**config.mk**
```make
export PLATFORM = ihp-sg13g2
export DESIGN_NAME = priority_arbiter_7seg_flat
export DESIGN_NICKNAME = d
export VERILOG_FILES = /design/src/rtl/priority_arbiter_7seg_if.sv /design/src/rtl/priority_arbiter_7seg.sv /design/src/flat_wrapper.sv
export SDC_FILE = /design/constraint.sdc
export NUM_CORES = 1
export LEC_CHECK = 0
export BUFFER_PORTS_ARGS = -buffer_cell sg13g2_buf_2
export CAP_MARGIN = 20
export CELL_PAD_IN_SITES_DETAIL_PLACEMENT = 1
export CELL_PAD_IN_SITES_GLOBAL_PLACEMENT = 1
export CORE_MARGIN = 25
export CORE_UTILIZATION = 30
export CTS_BUF_LIST = sg13g2_buf_8
export DETAILED_ROUTE_END_ITERATION = 7
export PLACE_DENSITY_LB_ADDON = 0.3
export SLEW_MARGIN = 20
export SYNTH_ARGS = -nofsm -noshare
export SYNTH_HDL_FRONTEND = slang
export SYNTH_SLANG_ARGS = --single-unit
```
**constraint.sdc**
```tcl
create_clock -name clk -period 1.4 [get_ports clk]
set_input_delay 0.14 -clock clk [delete_from_list [all_inputs] [get_ports clk]]
set_output_delay 0.14 -clock clk [all_outputs]
set_load 0.05 [all_outputs]
```
**src/rtl/priority_arbiter_7seg_if.sv**
```systemverilog
// Request/grant bundle for priority_arbiter_7seg: the requester side (master) drives req,
// and the arbiter side (slave) drives the grant and display outputs.
interface priority_arbiter_7seg_if;
  logic [7:0] req;
  logic [7:0] gnt;
  logic       gnt_valid;
  logic [2:0] gnt_idx;
  logic       timeout;
  logic [6:0] segments;
  logic       none;

  modport master (
    output req,
    input  gnt, gnt_valid, gnt_idx, timeout, segments, none
  );

  modport slave (
    input  req,
    output gnt, gnt_valid, gnt_idx, timeout, segments, none
  );
endinterface

```
**src/rtl/priority_arbiter_7seg.sv**
```systemverilog
// 8-requester hold-until-release arbiter with a 7-segment readout of the granted index.
// Define ARB_ROUND_ROBIN_EN for rotating priority; the default build uses fixed priority (bit 7 wins).
module priority_arbiter_7seg #(
  parameter int MAX_HOLD = 15,
  parameter int CNT_W    = 8
) (
  input  logic                  clk,
  input  logic                  rst,
  priority_arbiter_7seg_if.slave bus
);

  typedef enum logic [1:0] {
    IDLE  = 2'd0,
    GRANT = 2'd1,
    GAP   = 2'd2
  } state_t;

  localparam logic [CNT_W-1:0] HOLD_LAST = CNT_W'(MAX_HOLD - 1);

  state_t           state_r;
  logic [7:0]       gnt_r;
  logic             gnt_valid_r;
  logic [2:0]       gnt_idx_r;
  logic [6:0]       segments_r;
  logic             none_r;
  logic [CNT_W-1:0] cnt_r;
  logic [2:0]       winner_s;
  logic             release_s;
  logic             at_limit_s;
  logic             timeout_s;
`ifdef ARB_ROUND_ROBIN_EN
  logic [2:0]       rr_ptr_r;
`endif

  function automatic logic [6:0] seg_of(input logic [2:0] idx);
    logic [6:0] s;
    case (idx)
      3'd0:    s = 7'b0111111;
      3'd1:    s = 7'b0000110;
      3'd2:    s = 7'b1011011;
      3'd3:    s = 7'b1001111;
      3'd4:    s = 7'b1100110;
      3'd5:    s = 7'b1101101;
      3'd6:    s = 7'b1111101;
      3'd7:    s = 7'b0000111;
      default: s = 7'b0000000;
    endcase
    return s;
  endfunction

  function automatic logic [2:0] pick_fixed(input logic [7:0] r);
    logic [2:0] w;
    w = 3'd0;
    for (int i = 0; i < 8; i++) begin
      if (r[i]) begin
        w = 3'(i);
      end else begin
        w = w;
      end
    end
    return w;
  endfunction

  // The pointer holds the last winner: the search starts just below it and visits it last.
  function automatic logic [2:0] pick_rr(input logic [7:0] r, input logic [2:0] last);
    logic [2:0] w;
    logic [2:0] k;
    logic       found;
    w     = last;
    found = 1'b0;
    for (int i = 1; i <= 8; i++) begin
      k = last - 3'(i);
      if (!found && r[k]) begin
        w     = k;
        found = 1'b1;
      end else begin
        w = w;
      end
    end
    return w;
  endfunction

  // Winner selection and grant-exit conditions
  always_comb begin
    winner_s   = 3'd0;
`ifdef ARB_ROUND_ROBIN_EN
    winner_s   = pick_rr(bus.req, rr_ptr_r);
`else
    winner_s   = pick_fixed(bus.req);
`endif
    release_s  = ~bus.req[gnt_idx_r];
    at_limit_s = (cnt_r == HOLD_LAST);
    timeout_s  = (state_r == GRANT) && at_limit_s && !release_s;
  end

  // Arbiter FSM with registered grant and display outputs
  always_ff @(posedge clk) begin
    if (rst) begin
      state_r     <= IDLE;
      gnt_r       <= 8'h00;
      gnt_valid_r <= 1'b0;
      gnt_idx_r   <= 3'd0;
      segments_r  <= 7'b0000000;
      none_r      <= 1'b1;
      cnt_r       <= '0;
`ifdef ARB_ROUND_ROBIN_EN
      rr_ptr_r    <= 3'd0;
`endif
    end else begin
      case (state_r)
        IDLE: begin
          if (bus.req != 8'h00) begin
            state_r     <= GRANT;
            gnt_r       <= 8'b0000_0001 << winner_s;
            gnt_valid_r <= 1'b1;
            gnt_idx_r   <= winner_s;
            segments_r  <= seg_of(winner_s);
            none_r      <= 1'b0;
            cnt_r       <= '0;
`ifdef ARB_ROUND_ROBIN_EN
            rr_ptr_r    <= winner_s;
`endif
          end else begin
            state_r <= IDLE;
          end
        end
        GRANT: begin
          if (release_s || at_limit_s) begin
            state_r     <= GAP;
            gnt_r       <= 8'h00;
            gnt_valid_r <= 1'b0;
            gnt_idx_r   <= 3'd0;
            segments_r  <= 7'b0000000;
            none_r      <= 1'b1;
          end else begin
            cnt_r <= cnt_r + CNT_W'(1);
          end
        end
        GAP: begin
          state_r <= IDLE;
        end
        default: begin
          state_r     <= IDLE;
          gnt_r       <= 8'h00;
          gnt_valid_r <= 1'b0;
          gnt_idx_r   <= 3'd0;
          segments_r  <= 7'b0000000;
          none_r      <= 1'b1;
          cnt_r       <= '0;
        end
      endcase
    end
  end

  assign bus.gnt       = gnt_r;
  assign bus.gnt_valid = gnt_valid_r;
  assign bus.gnt_idx   = gnt_idx_r;
  assign bus.segments  = segments_r;
  assign bus.none      = none_r;
  // Release beats timeout, and release is judged on this cycle's req, so the pulse is decoded live.
  assign bus.timeout   = timeout_s;

endmodule
```
**src/flat_wrapper.sv**
```systemverilog
// flat-port wrapper written by rule: the top's interface ports become plain ports
module priority_arbiter_7seg_flat 
#(
  parameter int MAX_HOLD = 15,
  parameter int CNT_W    = 8
)
  (clk, rst, bus_req, bus_gnt, bus_gnt_valid, bus_gnt_idx, bus_timeout, bus_segments, bus_none);
  priority_arbiter_7seg_if bus_i ();
  input  logic clk;
  input  logic rst;
  input wire logic [$bits(bus_i.req)-1:0] bus_req;
  output wire logic [$bits(bus_i.gnt)-1:0] bus_gnt;
  output wire logic [$bits(bus_i.gnt_valid)-1:0] bus_gnt_valid;
  output wire logic [$bits(bus_i.gnt_idx)-1:0] bus_gnt_idx;
  output wire logic [$bits(bus_i.timeout)-1:0] bus_timeout;
  output wire logic [$bits(bus_i.segments)-1:0] bus_segments;
  output wire logic [$bits(bus_i.none)-1:0] bus_none;
  assign bus_i.req = bus_req;
  assign bus_gnt = bus_i.gnt;
  assign bus_gnt_valid = bus_i.gnt_valid;
  assign bus_gnt_idx = bus_i.gnt_idx;
  assign bus_timeout = bus_i.timeout;
  assign bus_segments = bus_i.segments;
  assign bus_none = bus_i.none;
  priority_arbiter_7seg #(.MAX_HOLD(MAX_HOLD), .CNT_W(CNT_W)) u_core (.clk(clk), .rst(rst), .bus(bus_i));
endmodule
```
**ihp-sg13g2_excerpts/config.mk**
```make
# Excerpt of ihp-sg13g2/config.mk
# The design's config.mk overrides what is set with ?=.
export DONT_USE_CELLS += \
sg13g2_lgcp_1 \
sg13g2_sighold \
sg13g2_slgcp_1 \
sg13g2_dfrbp_2
export IO_PLACER_V ?= Metal2
export IO_PLACER_H ?= Metal3
export CORE_MARGIN ?= 17.5
export PLACE_DENSITY ?= 0.65
export MIN_ROUTING_LAYER    ?= Metal2
export MAX_ROUTING_LAYER    ?= Metal5
```
**ihp-sg13g2_excerpts/tech.lef**
```lef
# Excerpt of ihp-sg13g2/lef/sg13g2_tech.lef
LAYER Metal1
  TYPE ROUTING ;
  DIRECTION HORIZONTAL ;
  PITCH 0.42 ;
  WIDTH 0.16 ;
END Metal1
LAYER Metal2
  TYPE ROUTING ;
  DIRECTION VERTICAL ;
  PITCH 0.48 ;
  WIDTH 0.20 ;
END Metal2
LAYER Metal3
  TYPE ROUTING ;
  DIRECTION HORIZONTAL ;
  PITCH 0.42 ;
  WIDTH 0.20 ;
END Metal3
LAYER Metal4
  TYPE ROUTING ;
  DIRECTION VERTICAL ;
  PITCH 0.48 ;
  WIDTH 0.20 ;
END Metal4
LAYER Metal5
  TYPE ROUTING ;
  DIRECTION HORIZONTAL ;
  PITCH 0.42 ;
  WIDTH 0.20 ;
END Metal5
# Excerpt of ihp-sg13g2/lef/sg13g2_stdcell.lef
SITE CoreSite
  CLASS CORE ;
  SIZE 0.48 BY 3.78 ;
END CoreSite
```
**ihp-sg13g2_excerpts/setRC.tcl**
```tcl
# Excerpt of ihp-sg13g2/setRC.tcl
# Resistance in kohm and capacitance in pF, per um of wire. Final timing uses extracted values instead.
set_layer_rc -layer Metal2 -resistance 2.53519E-03 -capacitance 1.69121E-04
set_layer_rc -layer Metal3 -resistance 1.54329E-03 -capacitance 1.82832E-04
set_layer_rc -layer Metal4 -resistance 6.31424E-04 -capacitance 1.66454E-04
set_layer_rc -layer Metal5 -resistance 6.84051E-04 -capacitance 8.57431E-05
set_wire_rc -signal -resistance 2.07259E-03 -capacitance 1.73072E-04
set_wire_rc -clock -resistance 2.48603E-03 -capacitance 1.44812E-04
```
**ihp-sg13g2_excerpts/cells.lib**
```liberty
/* Parts of the Liberty data used for synthesis and timing (excerpt, values as in the source). It
   holds, for a selection of cell families, the type with the most instances after synthesis of the
   first run. Some cells of the worst setup path after layout of the first run are included. Some of
   that path's arcs have their delay table, in full. Of an arc's conditions, only those that set its
   delay on the path are kept. Everything else is left out. */
/* ihp-sg13g2/lib/sg13g2_stdcell_typ_1p20V_25C.lib */
library (sg13g2_stdcell_typ_1p20V_25C) {
  delay_model : table_lookup;
  capacitive_load_unit (1,pf);
  leakage_power_unit : "1pW";
  time_unit : "1ns";
  voltage_unit : "1V";
  nom_temperature : 25;
  nom_voltage : 1.2;
  operating_conditions (sg13g2_stdcell_typ_1p20V_25C) {
    process : 1;
    temperature : 25;
    voltage : 1.2;
  }
  lu_table_template (TIMING_DELAY_7x7ds1) {
    variable_1 : input_net_transition;
    variable_2 : total_output_net_capacitance;
  }
  cell (sg13g2_a21oi_1) {
    area : 9.072;
    cell_leakage_power : 114.477;
    pin (Y) {
      direction : "output";
      function : "!((A1*A2)+B1)";
    }
    pin (A1) {
      direction : "input";
      capacitance : 0.00301392;
      rise_capacitance : 0.00298592;
      fall_capacitance : 0.00304192;
    }
    pin (A2) {
      direction : "input";
      capacitance : 0.00304949;
      rise_capacitance : 0.00309582;
      fall_capacitance : 0.00300316;
    }
    pin (B1) {
      direction : "input";
      capacitance : 0.00287829;
      rise_capacitance : 0.0029488;
      fall_capacitance : 0.00280779;
    }
  }
  cell (sg13g2_and3_2) {
    area : 12.7008;
    pin (X) {
      direction : "output";
      function : "(A*B*C)";
      timing () {
        related_pin : "A";
        timing_sense : positive_unate;
        timing_type : combinational;
        cell_fall (TIMING_DELAY_7x7ds1) {
          index_1 ("0.0186, 0.0966, 0.174, 0.3294, 0.6408, 1.263, 2.5074");
          index_2 ("0.001, 0.0468, 0.078, 0.1296, 0.216, 0.36, 0.6");
          values ( \
            "0.0731546, 0.138653, 0.174161, 0.232003, 0.328184, 0.488471, 0.754971", \
            "0.112068, 0.178565, 0.214197, 0.272037, 0.368254, 0.528499, 0.794785", \
            "0.138853, 0.207876, 0.24368, 0.3016, 0.397846, 0.557648, 0.824385", \
            "0.178247, 0.252189, 0.288045, 0.345718, 0.441898, 0.601821, 0.868004", \
            "0.232262, 0.316723, 0.352694, 0.410685, 0.50624, 0.665808, 0.93187", \
            "0.300923, 0.401311, 0.440493, 0.500097, 0.594701, 0.753236, 1.01809", \
            "0.383907, 0.506275, 0.550272, 0.613572, 0.710445, 0.869899, 1.13512" \
          );
        }
      }
    }
    pin (A) {
      direction : "input";
      capacitance : 0.00255446;
      rise_capacitance : 0.00255073;
      fall_capacitance : 0.00255819;
    }
    pin (B) {
      direction : "input";
      capacitance : 0.00252396;
      rise_capacitance : 0.00257083;
      fall_capacitance : 0.00247709;
    }
    pin (C) {
      direction : "input";
      capacitance : 0.00252784;
      rise_capacitance : 0.00258596;
      fall_capacitance : 0.00246972;
    }
  }
  cell (sg13g2_buf_1) {
    area : 7.2576;
    pin (X) {
      direction : "output";
      function : "A";
      timing () {
        related_pin : "A";
        timing_sense : positive_unate;
        timing_type : combinational;
        cell_rise (TIMING_DELAY_7x7ds1) {
          index_1 ("0.0186, 0.0966, 0.174, 0.3294, 0.6408, 1.263, 2.5074");
          index_2 ("0.001, 0.0234, 0.039, 0.0648, 0.108, 0.18, 0.3");
          values ( \
            "0.0497009, 0.115315, 0.158891, 0.230819, 0.350969, 0.551218, 0.884669", \
            "0.0829743, 0.149228, 0.192875, 0.26469, 0.385024, 0.585176, 0.91895", \
            "0.103788, 0.170779, 0.214343, 0.286279, 0.406452, 0.606907, 0.940268", \
            "0.132908, 0.202704, 0.246186, 0.317797, 0.437829, 0.63809, 0.971759", \
            "0.172056, 0.249008, 0.292117, 0.363637, 0.483223, 0.683356, 1.01661", \
            "0.224761, 0.315172, 0.358203, 0.429152, 0.5489, 0.747993, 1.08054", \
            "0.295565, 0.406667, 0.45348, 0.525325, 0.64542, 0.845755, 1.1786" \
          );
        }
      }
    }
    pin (A) {
      direction : "input";
      capacitance : 0.00226339;
      rise_capacitance : 0.00229273;
      fall_capacitance : 0.00223405;
    }
  }
  cell (sg13g2_dfrbpq_1) {
    area : 48.9888;
    cell_leakage_power : 510.516;
    pin (Q) {
      direction : "output";
      function : "IQ";
    }
    pin (CLK) {
      direction : "input";
      capacitance : 0.00276968;
      rise_capacitance : 0.00296935;
      fall_capacitance : 0.00253673;
    }
    pin (D) {
      direction : "input";
      capacitance : 0.00141962;
      rise_capacitance : 0.00140953;
      fall_capacitance : 0.00142972;
    }
    pin (RESET_B) {
      direction : "input";
      capacitance : 0.00508666;
      rise_capacitance : 0.00509659;
      fall_capacitance : 0.00507838;
    }
    ff (IQ,IQN) {
      clear : "RESET_B'";
      clocked_on : "CLK";
      next_state : "D";
    }
  }
  cell (sg13g2_mux4_1) {
    area : 38.1024;
    pin (X) {
      direction : "output";
      function : "(A0*(!S0*!S1))+(A1*(S0*!S1))+(A2*(!S0*S1))+(A3*(S0*S1))";
      timing () {
        related_pin : "S0";
        timing_sense : negative_unate;
        timing_type : combinational;
        when : "(A2 * !A3 * S1)";
        cell_fall (TIMING_DELAY_7x7ds1) {
          index_1 ("0.0186, 0.0966, 0.174, 0.3294, 0.6408, 1.263, 2.5074");
          index_2 ("0.001, 0.0234, 0.039, 0.0648, 0.108, 0.18, 0.3");
          values ( \
            "0.194835, 0.275779, 0.316005, 0.376246, 0.473544, 0.633285, 0.898353", \
            "0.234428, 0.315231, 0.355565, 0.416041, 0.513167, 0.672991, 0.938279", \
            "0.259685, 0.3404, 0.380296, 0.440952, 0.538142, 0.697789, 0.963171", \
            "0.296848, 0.377372, 0.417106, 0.477745, 0.574825, 0.734406, 0.999884", \
            "0.352369, 0.433161, 0.472763, 0.533236, 0.630368, 0.789764, 1.05485", \
            "0.432988, 0.514317, 0.554269, 0.61458, 0.711835, 0.871289, 1.13639", \
            "0.545097, 0.628162, 0.66899, 0.729649, 0.827378, 0.987331, 1.25271" \
          );
        }
      }
    }
    pin (A0) {
      direction : "input";
      capacitance : 0.0027824;
      rise_capacitance : 0.00282588;
      fall_capacitance : 0.00273892;
    }
    pin (A1) {
      direction : "input";
      capacitance : 0.00275974;
      rise_capacitance : 0.00280055;
      fall_capacitance : 0.00271894;
    }
    pin (A2) {
      direction : "input";
      capacitance : 0.00278105;
      rise_capacitance : 0.0028228;
      fall_capacitance : 0.0027393;
    }
    pin (A3) {
      direction : "input";
      capacitance : 0.00284281;
      rise_capacitance : 0.00288339;
      fall_capacitance : 0.00280222;
    }
    pin (S0) {
      direction : "input";
      capacitance : 0.00824878;
      rise_capacitance : 0.00983066;
      fall_capacitance : 0.0066669;
    }
    pin (S1) {
      direction : "input";
      capacitance : 0.00501805;
      rise_capacitance : 0.0050733;
      fall_capacitance : 0.0049628;
    }
  }
  cell (sg13g2_nand2b_1) {
    area : 9.072;
    cell_leakage_power : 128.618;
    pin (Y) {
      direction : "output";
      function : "!(!A_N*B)";
    }
    pin (A_N) {
      direction : "input";
      capacitance : 0.00224218;
      rise_capacitance : 0.0022721;
      fall_capacitance : 0.00221226;
    }
    pin (B) {
      direction : "input";
      capacitance : 0.00302537;
      rise_capacitance : 0.00314371;
      fall_capacitance : 0.00290704;
    }
  }
  cell (sg13g2_nor3_1) {
    area : 9.072;
    cell_leakage_power : 95.0841;
    pin (Y) {
      direction : "output";
      function : "!(A+B+C)";
    }
    pin (A) {
      direction : "input";
      capacitance : 0.00301098;
      rise_capacitance : 0.00297013;
      fall_capacitance : 0.00305182;
    }
    pin (B) {
      direction : "input";
      capacitance : 0.00302226;
      rise_capacitance : 0.00301265;
      fall_capacitance : 0.00303188;
    }
    pin (C) {
      direction : "input";
      capacitance : 0.00289876;
      rise_capacitance : 0.00297618;
      fall_capacitance : 0.00282134;
    }
  }
  cell (sg13g2_o21ai_1) {
    area : 9.072;
    cell_leakage_power : 126.64;
    pin (Y) {
      direction : "output";
      function : "!((A1+A2)*B1)";
    }
    pin (A1) {
      direction : "input";
      capacitance : 0.00337155;
      rise_capacitance : 0.00346418;
      fall_capacitance : 0.00327892;
    }
    pin (A2) {
      direction : "input";
      capacitance : 0.0033406;
      rise_capacitance : 0.00352754;
      fall_capacitance : 0.00315366;
    }
    pin (B1) {
      direction : "input";
      capacitance : 0.00320963;
      rise_capacitance : 0.00329962;
      fall_capacitance : 0.00311964;
    }
  }
}
```
Use of the excerpt's cells after synthesis of the first run
{ "synth_cells_by_type": {"columns": ["cell", "count", "area_um2"], "rows": [
  ["o21ai_1", 33, 299.4],
  ["dfrbpq_1", 30, 1469.7],
  ["nand2b_1", 19, 172.4],
  ["a21oi_1", 17, 154.2],
  ["nor3_1", 12, 108.9],
  ["buf_1", 5, 36.3],
  ["mux4_1", 2, 76.2],
  ["and3_2", 1, 12.7],
  ["types not in the excerpt (23)", 78, 778.4],
  ["all cells", 197, 3108.1]
]} }

Cell delays on the worst setup path of the routed design of the first run
With extracted wires. A load is pins plus wire; the timer also models wire resistance, so a delay can differ from the table's value at that load.
{ "layout_launch": {"path_kind": "flip-flop to flip-flop", "launch_clock_arrival_ns": 0.1710} }
{ "layout_arcs": {"columns": ["cell", "pins", "edge_in_out", "input_wire_delay_ns", "input_transition_ns", "output_load_pF", "cell_delay_ns"], "rows": [
  ["dfrbpq_2", "CLK->Q", "rise->rise", 0.0000, 0.0253, 0.0311, 0.2177],
  ["mux4_1", "S0->X", "rise->fall", 0.0002, 0.0739, 0.0040, 0.2339],
  ["mux2_2", "A1->X", "fall->fall", 0.0000, 0.0409, 0.0337, 0.1890],
  ["and3_2", "A->X", "fall->fall", 0.0005, 0.0855, 0.0200, 0.1339],
  ["nor2_2", "A->Y", "fall->rise", 0.0002, 0.0480, 0.0178, 0.1004],
  ["buf_1", "A->X", "rise->rise", 0.0001, 0.0961, 0.0296, 0.1660],
  ["o21ai_1", "A1->Y", "rise->fall", 0.0004, 0.1266, 0.0027, 0.0878]
]} }
{ "layout_capture": {"arrival_time_ns": 1.3012, "required_ns": 1.4505, "path_slack_ns": 0.1493} }

==> results by group, run 1 <==
Run status
  • Outcome: complete, no violations

Hold path
  • Hold WC Path Type: input pin to flip-flop

Clock network
  • Cts-stage hold buffer count: 0
  • CTS Buf Count: 9
  • Clk slew on worst S/H paths: 0.03 ns
  • CTS tree: done
  • Worst-skew pair later-pin latency: 0.17 ns
  • Root buffer cell: buf_8
  • H-tree depth: 3
  • Post-CTS sizing: 0
  • Clock sinks: 30
  • Maximum clock path buffer count: 2
  • Post-CTS Setup Inserts: 0

Finish
  • Layout net count: 293
  • Final instance area: 3937 µm²
  • Register Area: 1471 µm²
  • Fillers: 742
  • Area of the multi-input gates: 1501 µm²
  • Diodes inserted: 0
  • Post-synthesis to final-layout area growth: 26.68%
  • Fraction of layout cells with a size suffix above 1: 16.32%

STA
  • Slew @ Worst Pin: 0.2497 ns
  • Pins over their fanout limit: 0
  • Final Setup Violations: 0
  • Final Hold Viols: 0
  • Max-Slew Margin vs Limit: 90.04%
  • Final worst-path cycle share: 89.34%
  • Clk_skew: 0.004652 ns
  • Slew Viols, Final: 0
  • Fin crit period: 1.251 ns
  • Worst setup margin: 0.1493 ns
  • F_max: 799.5 MHz
  • Final TNS setup: 0 ns
  • Unrepaired setup endpoints after global routing: no

Synthesis
  • Post-synthesis sequential area ratio: 47.29%
  • Cells after synthesis: 197
  • Synthesized area: 3108 µm²
  • Warnings, synthesis: 1
  • Netlist cell types: 31
  • Seq cells post-synth: 30
  • Post-Synthesis Mean Instance Area: 15.78 µm²

Global route
  • Grt ovf: 0
  • Largest net degree at the start of global routing: 9
  • First-pass GRT wire length: 11530 µm
  • Vias in the first global route: 1812
  • Total GRT Usage: 4.422%
  • Initial antenna violation count: 0

Setup path
  • Critical path's top delay family: multiplexers
  • CP Max Fanout: 8
  • Worst Path Buf+Inv: 1
  • Slowest stage delay, CP: 0.23 ns
  • Worst Setup Start Kind: flip-flop
  • Cells along the critical path: mux4_1, mux2_2, and3_2, nor2_2, buf_1, o21ai_1
  • Worst Path Arrival: 1.30 ns
  • Crit. End Element: flip-flop
  • Crit path required time: 1.45 ns
  • Worst setup path class: flip-flop to flip-flop
  • CP max stage cell: mux4_1

Routing
  • Routed wire length on Metal3: 3154 µm
  • Drt pass-1 iters: 4
  • Avg WL per Cell: 24.49 µm
  • Final ANT Viol Nets: 0
  • Iter 0 DRT Violations: 81
  • Vias/cell: 5.618
  • Total wire length: 7053 µm
  • Via count: 1618
  • DRC: 0
  • Metal2 WL: 3822 µm
  • DR WL Metal4: 76 µm

Flow run
  • Max-Cap Viols: 0

Floorplan
  • Total die area: 23040 µm²
  • Core Area: 9954 µm²
  • Row cnt: 26
  • Initial Utilization: 31.22%
  • Well-Tap Cells: 0
  • # IOs: 31
  • Die X: 151.8 µm
  • Die Y: 151.8 µm

Placed design
  • Pre-CTS setup slack: 0.1399 ns
  • Routability cong.: 0.4690
  • Area after DPL: 3687 µm²
  • I/O Buffers: 30
  • Detailed Place HPWL: 5653 µm

Pwr
  • Peak VDD IR: 5.463 mV
  • Leakage: 0.3636 µW
  • P per Cell Area: 628.0 nW/µm²
area by class of cell:
| type | instances | area share (%) |
|---|---|---|
| Sequential cell | 30 | 37.37 |
| Tie cell | 30 | 5.530 |
| Inverter | 9 | 1.244 |
| Clock inverter | 7 | 0.9677 |
| Multi-Input combinational cell | 149 | 38.11 |
| Timing Repair Buffer | 54 | 11.38 |
| Clock buffer | 9 | 5.392 |
kinds of logic after synthesis:
family,share of synthesized area [%]
simple gates,28.84
other cells,0.2335
compound gates,15.41
buf+inv,4.553
mux,3.678
flops,47.29
routing by layer:
layer / up-vias / track usage, % / part of all wire (%)
Metal1: 868 / - / -
Metal5: - / 0 / 0
Metal2: 734 / 10.73 / 54
Metal4: 0 / 0 / 1.1
Metal3: 16 / 7.323 / 45
Yosys cell counts, drive strengths merged:
| cell type | n | share of area, % |
|---|---|---|
| dfrbpq | 30 | 47 |
| a21o | 2 | 0.82 |
| and2 | 6 | 1.8 |
| tiehi | 1 | 0.23 |
| buf | 8 | 3.0 |
| mux2 | 2 | 1.2 |
| inv | 9 | 1.6 |
| and4 | 1 | 0.47 |
| or3 | 2 | 0.82 |
| nand2 | 8 | 1.9 |
| nand4 | 3 | 1.1 |
| o21ai | 33 | 9.6 |
| nand3 | 7 | 2.0 |
| nand2b | 19 | 5.5 |
| nor3 | 13 | 4.0 |
| nand3b | 6 | 2.5 |
| a21oi | 17 | 5.0 |
| and3 | 3 | 1.2 |
| nor2b | 8 | 2.5 |
| nor4 | 5 | 1.8 |
| nor2 | 7 | 1.8 |
| or2 | 4 | 1.2 |
| or4 | 1 | 0.47 |
| mux4 | 2 | 2.5 |
layout by cell type (no fill, tap or decap), types with 6 or more instances in the layout:
| cell type | netlist | final |
|---|---|---|
| o21ai_1 | 33 | 33 |
| buf_2 | 1 | 31 |
| tiehi | 1 | 30 |
| dfrbpq_1 | 30 | 29 |
| buf_1 | 5 | 23 |
| nand2b_1 | 19 | 19 |
| a21oi_1 | 17 | 17 |
| inv_1 | 9 | 16 |
| nor3_1 | 12 | 12 |
| buf_8 | 2 | 9 |
| nand2_1 | 8 | 8 |
| nor2b_1 | 7 | 7 |
| nand3_1 | 7 | 7 |
| nor2_1 | 6 | 6 |
| and2_1 | 6 | 6 |
| nand3b_1 | 6 | 6 |
path summary, 6_finish.rpt:
kind | cells past startpoint | slack, ns | to | from
setup / recovery | 6 | 0.15 | u_core.bus.gnt[5]$_SDFFE_PP0P_ | u_core.bus.gnt_idx[2]$_SDFFE_PP0P_
hold / removal | 2 | 0.15 | u_core.cnt_r[0]$_SDFFE_PP0P_ | rst
setup reg to reg | 6 | 0.15 | u_core.bus.gnt[5]$_SDFFE_PP0P_ | u_core.bus.gnt_idx[2]$_SDFFE_PP0P_
hold reg to reg | 2 | 0.30 | u_core.bus.gnt[4]$_SDFFE_PP0P_ | u_core.bus.gnt[4]$_SDFFE_PP0P_
where the power goes:
part	internal, µW	switching [µW]
Clock	485	272
Combinational	154	272
Sequential	1250	37.9
Total	1890	582
per-stage QoR:
| stage | cells | util (%) | hold slack (ns) | total power, µW |
|---|---|---|---|---|
| final | 288 | 39.56 | 0.1531 | 2473 |
| after floorplan | 226 | - | 0.2356 | 1598 |
| after global placement | 272 | 37.04 | 0.2934 | 1728 |
| after detailed placement | 272 | 37.04 | 0.2895 | 1731 |
| after global routing | 288 | 39.56 | 0.1486 | 2592 |
| after CTS | 288 | 39.56 | 0.1504 | 2500 |
state kept, by name, indices dropped and copies added, names as in the netlist:
register              count
u_core.bus.gnt            8
u_core.bus.gnt_idx        3
u_core.state_r            2
u_core.bus.gnt_valid      1
u_core.cnt_r              8
u_core.bus.none           1
u_core.bus.segments       7
(Power assumes the default switching activity.)
==> run 2, diff against run 1 <==
Settings changed: CORE_UTILIZATION 30 to 45, SKIP_CTS_REPAIR_TIMING set to 1.
==> results by group, run 2 (synthesized netlist as in run 1, its figures left out) <==
Pwr
  • Sw Ratio: 23.88% (was 23.55%)
  • Switching power: 594.5 µW (was 582.2 µW)
  • Pint: 1894 µW (was 1890 µW)
  • Clk pwr share: 30.8% (was 30.7%)
  • P per Cell Area: 631.0 nW/µm² (was 628.0 nW/µm²)
  • Leakage: 0.1509 µW (was 0.3636 µW)
  • Peak VDD IR: 4.447 mV (was 5.463 mV)
  • Combinational Power Share: 17.5% (was 17.2%)
  • Flop pwr share: 51.6% (was 52.1%)

Global route
  • Metal4 usage: 0% (unchanged)
  • Initial antenna violation count: 0 (unchanged)
  • Most Crowded Layer GR: Metal2 (unchanged)
  • Largest net degree at the start of global routing: 9 (unchanged)
  • First-pass GRT wire length: 11020 µm (was 11530 µm)
  • Grt ovf: 0 (unchanged)
  • Vias in the first global route: 1757 (was 1812)
  • GRT Metal3 Usage: 8.850% (was 7.323%)
  • Metal2 Usage GRT: 14.74% (was 10.73%)
  • Total GRT Usage: 5.730% (was 4.422%)

Routing
  • Drt pass-1 iters: 4 (unchanged)
  • Final ANT Viol Nets: 0 (unchanged)
  • Iter 0 DRT Violations: 105 (was 81)
  • Total wire length: 6946 µm (was 7053 µm)
  • Vias/cell: 5.600 (was 5.618)
  • DRC: 0 (unchanged)
  • Via count: 1596 (was 1618)
  • Avg WL per Cell: 24.37 µm (was 24.49 µm)

Placed design
  • Detailed Place HPWL: 5401 µm (was 5653 µm)
  • Pre-CTS setup slack: 0.05412 ns (was 0.1399 ns)
  • Placed Instances: 269 (was 272)
  • I/O Buffers: 30 (unchanged)
  • Area after DPL: 3665 µm² (was 3687 µm²)
  • Routability cong.: 0.4856 (was 0.4690)

Clock network
  • CTS Buf Count: 9 (unchanged)
  • CTS tree: done (unchanged)
  • Clk slew on worst S/H paths: 0.03 ns (about the same)
  • Root buffer cell: buf_8 (unchanged)
  • Maximum clock path buffer count: 2 (unchanged)
  • H-tree depth: 3 (unchanged)
  • Clock sinks: 30 (unchanged)
  • Worst-skew pair later-pin latency: 0.17 ns (about the same)

Finish
  • Layout net count: 290 (was 293)
  • Post-synthesis to final-layout area growth: 26.91% (was 26.68%)
  • Final instance area: 3945 µm² (was 3937 µm²)
  • Final non-filler cell total: 285 (was 288)
  • Fraction of layout cells with a size suffix above 1: 17.54% (was 16.32%)
  • Diodes inserted: 0 (unchanged)
  • Commonest cells after routing, fill and taps aside: o21ai_1 (33), buf_2 (32), tiehi (30) (was o21ai_1 (33), buf_2 (31), tiehi (30))
  • Core Util, Final: 60.19% (was 39.56%)
  • Most common cell after layout, fill and taps aside: o21ai_1 (unchanged)

Floorplan
  • Core Area: 6554 µm² (was 9954 µm²)
  • Die X: 133.1 µm (was 151.8 µm)
  • Well-Tap Cells: 0 (unchanged)
  • Total die area: 17720 µm² (was 23040 µm²)
  • Initial Utilization: 47.43% (was 31.22%)
  • # IOs: 31 (unchanged)
  • Die Y: 133.1 µm (was 151.8 µm)
  • Row cnt: 21 (was 26)

Hold path
  • Hold WC Path Type: input pin to flip-flop (unchanged)

Setup path
  • CP max stage cell: dfrbpq_2 (was mux4_1)
  • Slowest stage delay, CP: 0.20 ns (was 0.23 ns)
  • Worst Path Arrival: 1.18 ns (was 1.30 ns)
  • Cells along the critical path: mux4_1, mux2_2, buf_2, inv_1, nor4_2, buf_8 (was mux4_1, mux2_2, and3_2, nor2_2, buf_1, o21ai_1)
  • Crit path required time: 1.26 ns (was 1.45 ns)
  • Worst setup path class: flip-flop to output port (was flip-flop to flip-flop)
  • Worst Setup Start Kind: flip-flop (unchanged)
  • Worst Path Buf+Inv: 3 (was 1)
  • CP Max Fanout: 8 (unchanged)
  • Critical path's top delay family: multiplexers (unchanged)
  • Crit. End Element: output port (was flip-flop)

STA
  • Final hold slack: 0.1296 ns (was 0.1531 ns)
  • F_max: 756.2 MHz (was 799.5 MHz)
  • Unrepaired setup endpoints after global routing: no (unchanged)
  • Slew @ Worst Pin: 0.2877 ns (was 0.2497 ns)
  • Slew Viols, Final: 0 (unchanged)
  • Clk_skew: 0.004403 ns (was 0.004652 ns)
  • Final Setup Violations: 0 (unchanged)
  • Final worst-path cycle share: 94.45% (was 89.34%)
  • Max-Slew Margin vs Limit: 88.53% (was 90.04%)
  • Pins over their fanout limit: 0 (unchanged)
  • Fin crit period: 1.322 ns (was 1.251 ns)
  • Worst setup margin: 0.07765 ns (was 0.1493 ns)
  • Final Hold Viols: 0 (unchanged)

Run status
  • Outcome: complete, no violations (unchanged)

Flow run
  • Max-Cap Viols: 0 (unchanged)
run 2: layout make-up:
type | instances | area (µm²)
tie cells | 30 | 217.7
inverters | 9 | 48.99
clock buffers | 9 | 212.3
repair buffers | 51 | 444.5
flip-flops and latches | 30 | 1471
fillers | 479 | 2609
multi-input cells | 149 | 1511
clock inverters | 7 | 38.10
run 2: final timing paths:
check | start | endpoint | slack, ns | cells past startpoint
worst max-delay path | u_core.bus.gnt_idx[2]$_SDFFE_PP0P_ | bus_timeout | 0.08 | 6
worst min-delay path | rst | u_core.state_r[0]$_SDFFE_PP0P_ | 0.13 | 2
worst max register to register | u_core.cnt_r[6]$_SDFFE_PP0P_ | u_core.bus.gnt[5]$_SDFFE_PP0P_ | 0.14 | 6
worst min register to register | u_core.bus.gnt[4]$_SDFFE_PP0P_ | u_core.bus.gnt[4]$_SDFFE_PP0P_ | 0.30 | 2
run 2: worst reg2reg max path, stage delays in order (launching register included):
cell and delay (ns):
dfrbpq_1 0.23, nor4_2 0.18, nand3_1 0.15, and3_2 0.16, nor2_2 0.15, buf_2 0.17, o21ai_1 0.09
run 2: power groups by stage:
| stage | sequential, µW | combinational, µW | clock (µW) |
|---|---|---|---|
| finish | 1290 | 436 | 768 |
| global placement | 1290 | 422 | 0 |
| floorplan | 1380 | 220 | 0 |
| detailed placement | 1290 | 431 | 0 |
| CTS | 1280 | 433 | 779 |
| global route | 1290 | 478 | 824 |
run 2: metal layers:
metal,up-vias,wire length [µm]
Metal5,-,0
Metal4,0,26
Metal3,9,3130
Metal2,722,3788
Metal1,865,-
run 2: metrics by stage:
| stage | total power [µW] | TNS, ns |
|---|---|---|
| finish | 2489 | 0 |
| global route | 2594 | 0 |
| CTS | 2497 | -0.002081 |
| detailed placement | 1725 | 0 |
| global placement | 1712 | 0 |
| floorplan | 1598 | 0 |
==> run 3, diff against run 2 <==
Settings changed: RECOVER_POWER set to 50.
==> results by group, run 3 (synthesized netlist as in run 1, its figures left out) <==
Routing
  • DRC: 0 (unchanged)
  • Total wire length: 6937 µm (was 6946 µm)
  • Drt pass-1 iters: 4 (unchanged)
  • DR WL Metal4: 17 µm (was 26 µm)
  • Metal2 WL: 3818 µm (was 3788 µm)
  • Vias/cell: 5.607 (was 5.600)
  • Iter 0 DRT Violations: 82 (was 105)
  • Via count: 1598 (was 1596)
  • Final ANT Viol Nets: 0 (unchanged)
  • Routed wire length on Metal3: 3102 µm (was 3130 µm)
  • Avg WL per Cell: 24.34 µm (was 24.37 µm)

Setup path
  • Critical path's top delay family: multiplexers (unchanged)
  • CP Max Fanout: 8 (unchanged)
  • CP max stage cell: dfrbpq_2 (unchanged)
  • Worst Setup Start Kind: flip-flop (unchanged)
  • Worst Path Arrival: 1.18 ns (about the same)
  • Cells along the critical path: mux4_1, mux2_2, buf_2, inv_1, nor4_2, buf_8 (unchanged)
  • Worst setup path class: flip-flop to output port (unchanged)
  • Worst Path Buf+Inv: 3 (unchanged)
  • Crit. End Element: output port (unchanged)
  • Slowest stage delay, CP: 0.20 ns (about the same)
  • Crit path required time: 1.26 ns (about the same)

Floorplan
  • Core Area: 6554 µm² (unchanged)
  • # IOs: 31 (unchanged)
  • Die X: 133.1 µm (unchanged)
  • Well-Tap Cells: 0 (unchanged)
  • Row cnt: 21 (unchanged)
  • Initial Utilization: 47.43% (unchanged)
  • Die Y: 133.1 µm (unchanged)
  • Total die area: 17720 µm² (unchanged)

Pwr
  • Pint: 1882 µW (was 1894 µW)
  • Sw Ratio: 23.93% (was 23.88%)
  • Combinational Power Share: 17.1% (was 17.5%)
  • Clk pwr share: 31.0% (was 30.8%)
  • Peak VDD IR: 3.682 mV (was 4.447 mV)
  • Flop pwr share: 51.9% (was 51.6%)
  • P per Cell Area: 633.3 nW/µm² (was 631.0 nW/µm²)
  • Switching power: 592.1 µW (was 594.5 µW)
  • Leakage: 0.1512 µW (was 0.1509 µW)

Finish
  • Layout net count: 290 (unchanged)
  • Fraction of layout cells with a size suffix above 1: 10.18% (was 17.54%)
  • Diodes inserted: 0 (unchanged)
  • Post-synthesis to final-layout area growth: 25.69% (was 26.91%)
  • Register Area: 1471 µm² (unchanged)
  • Core Util, Final: 59.61% (was 60.19%)
  • Area of the multi-input gates: 1511 µm² (unchanged)
  • Commonest cells after routing, fill and taps aside: buf_1 (39), o21ai_1 (33), tiehi (30) (was o21ai_1 (33), buf_2 (32), tiehi (30))
  • Final instance area: 3906 µm² (was 3945 µm²)
  • Fillers: 486 (was 479)
  • Most common cell after layout, fill and taps aside: buf_1 (was o21ai_1)

STA
  • Unrepaired setup endpoints after global routing: no (unchanged)
  • Slew Viols, Final: 0 (unchanged)
  • Final worst-path cycle share: 94.39% (was 94.45%)
  • Slew @ Worst Pin: 0.2850 ns (was 0.2877 ns)
  • Final Hold Viols: 0 (unchanged)
  • Fin crit period: 1.321 ns (was 1.322 ns)
  • Pins over their fanout limit: 0 (unchanged)
  • Clk_skew: 0.003764 ns (was 0.004403 ns)
  • Max-Slew Margin vs Limit: 88.63% (was 88.53%)
  • Final Setup Violations: 0 (unchanged)
  • F_max: 756.7 MHz (was 756.2 MHz)

Global route
  • Total GRT Usage: 5.730% (unchanged)
  • Largest net degree at the start of global routing: 9 (unchanged)
  • Initial antenna violation count: 0 (unchanged)
  • Grt ovf: 0 (unchanged)
  • Vias in the first global route: 1757 (unchanged)
  • First-pass GRT wire length: 11020 µm (unchanged)

Flow run
  • Max-Cap Viols: 0 (unchanged)

Run status
  • Outcome: complete, no violations (unchanged)

Clock network
  • Clk slew on worst S/H paths: 0.03 ns (about the same)
  • Clock sinks: 30 (unchanged)
  • CTS Buf Count: 9 (unchanged)
  • CTS tree: done (unchanged)
  • Maximum clock path buffer count: 2 (unchanged)
  • H-tree depth: 3 (unchanged)
  • Worst-skew pair later-pin latency: 0.17 ns (about the same)
  • Root buffer cell: buf_8 (unchanged)

Placed design
  • Area after DPL: 3665 µm² (unchanged)
  • I/O Buffers: 30 (unchanged)
  • Routability cong.: 0.4856 (unchanged)
  • Detailed Place HPWL: 5401 µm (unchanged)

Hold path
  • Hold WC Path Type: input pin to flip-flop (unchanged)
-- run 3: cell count changes in the layout (fill, tap and decap cells not counted) --
cell   change
buf_2     -21
buf_1     +21
-- run 3: worst paths after layout --
check | from | to | slack [ns] | depth (start not counted)
min | rst | u_core.state_r[0]$_SDFFE_PP0P_ | 0.13 | 2
max reg2reg | u_core.cnt_r[6]$_SDFFE_PP0P_ | u_core.bus.gnt[5]$_SDFFE_PP0P_ | 0.14 | 6
min reg2reg | u_core.bus.gnt[4]$_SDFFE_PP0P_ | u_core.bus.gnt[4]$_SDFFE_PP0P_ | 0.30 | 2
max | u_core.bus.gnt_idx[2]$_SDFFE_PP0P_ | bus_timeout | 0.08 | 6
-- run 3: power groups by stage --
| stage | Sequential (µW) | Combinational, µW | Clock [µW] |
|---|---|---|---|
| detailed placement | 1290 | 431 | 0 |
| finish | 1280 | 424 | 766 |
| floorplan | 1380 | 220 | 0 |
| global route | 1290 | 466 | 824 |
| global placement | 1290 | 422 | 0 |
| CTS | 1280 | 433 | 779 |
-- run 3: cell type report --
| class | count | area share, % |
|---|---|---|
| flip-flops and latches | 30 | 37.67 |
| multi-input cells | 149 | 38.69 |
| tie cells | 30 | 5.574 |
| clock buffers | 9 | 5.434 |
| inverters | 9 | 1.254 |
| clock inverters | 7 | 0.9754 |
| repair buffers | 51 | 10.40 |
-- run 3: metal layers --
metal	part of all wire [%]	global-route usage, %	vias to the layer above
Metal1	-	-	864
Metal2	55	14.74	728
Metal3	45	8.850	6
Metal4	0.25	0	0
Metal5	0	0	-
-- run 3: per-stage QoR --
| stage | std cells | setup WS, ns | hold slack [ns] | power [µW] | TNS, ns |
|---|---|---|---|---|---|
| 4_1_cts | 285 | -0.002081 | 0.1242 | 2497 | -0.002081 |
| 6_report | 285 | 0.07854 | 0.1285 | 2474 | 0 |
| 2_1_floorplan | 226 | 0.04950 | 0.2356 | 1598 | 0 |
| 3_5_place_dp | 269 | 0.05412 | 0.2913 | 1725 | 0 |
| 3_3_place_gp | 269 | 0.1069 | 0.2864 | 1712 | 0 |
| 5_1_grt | 285 | 0.01329 | 0.1240 | 2581 | 0 |
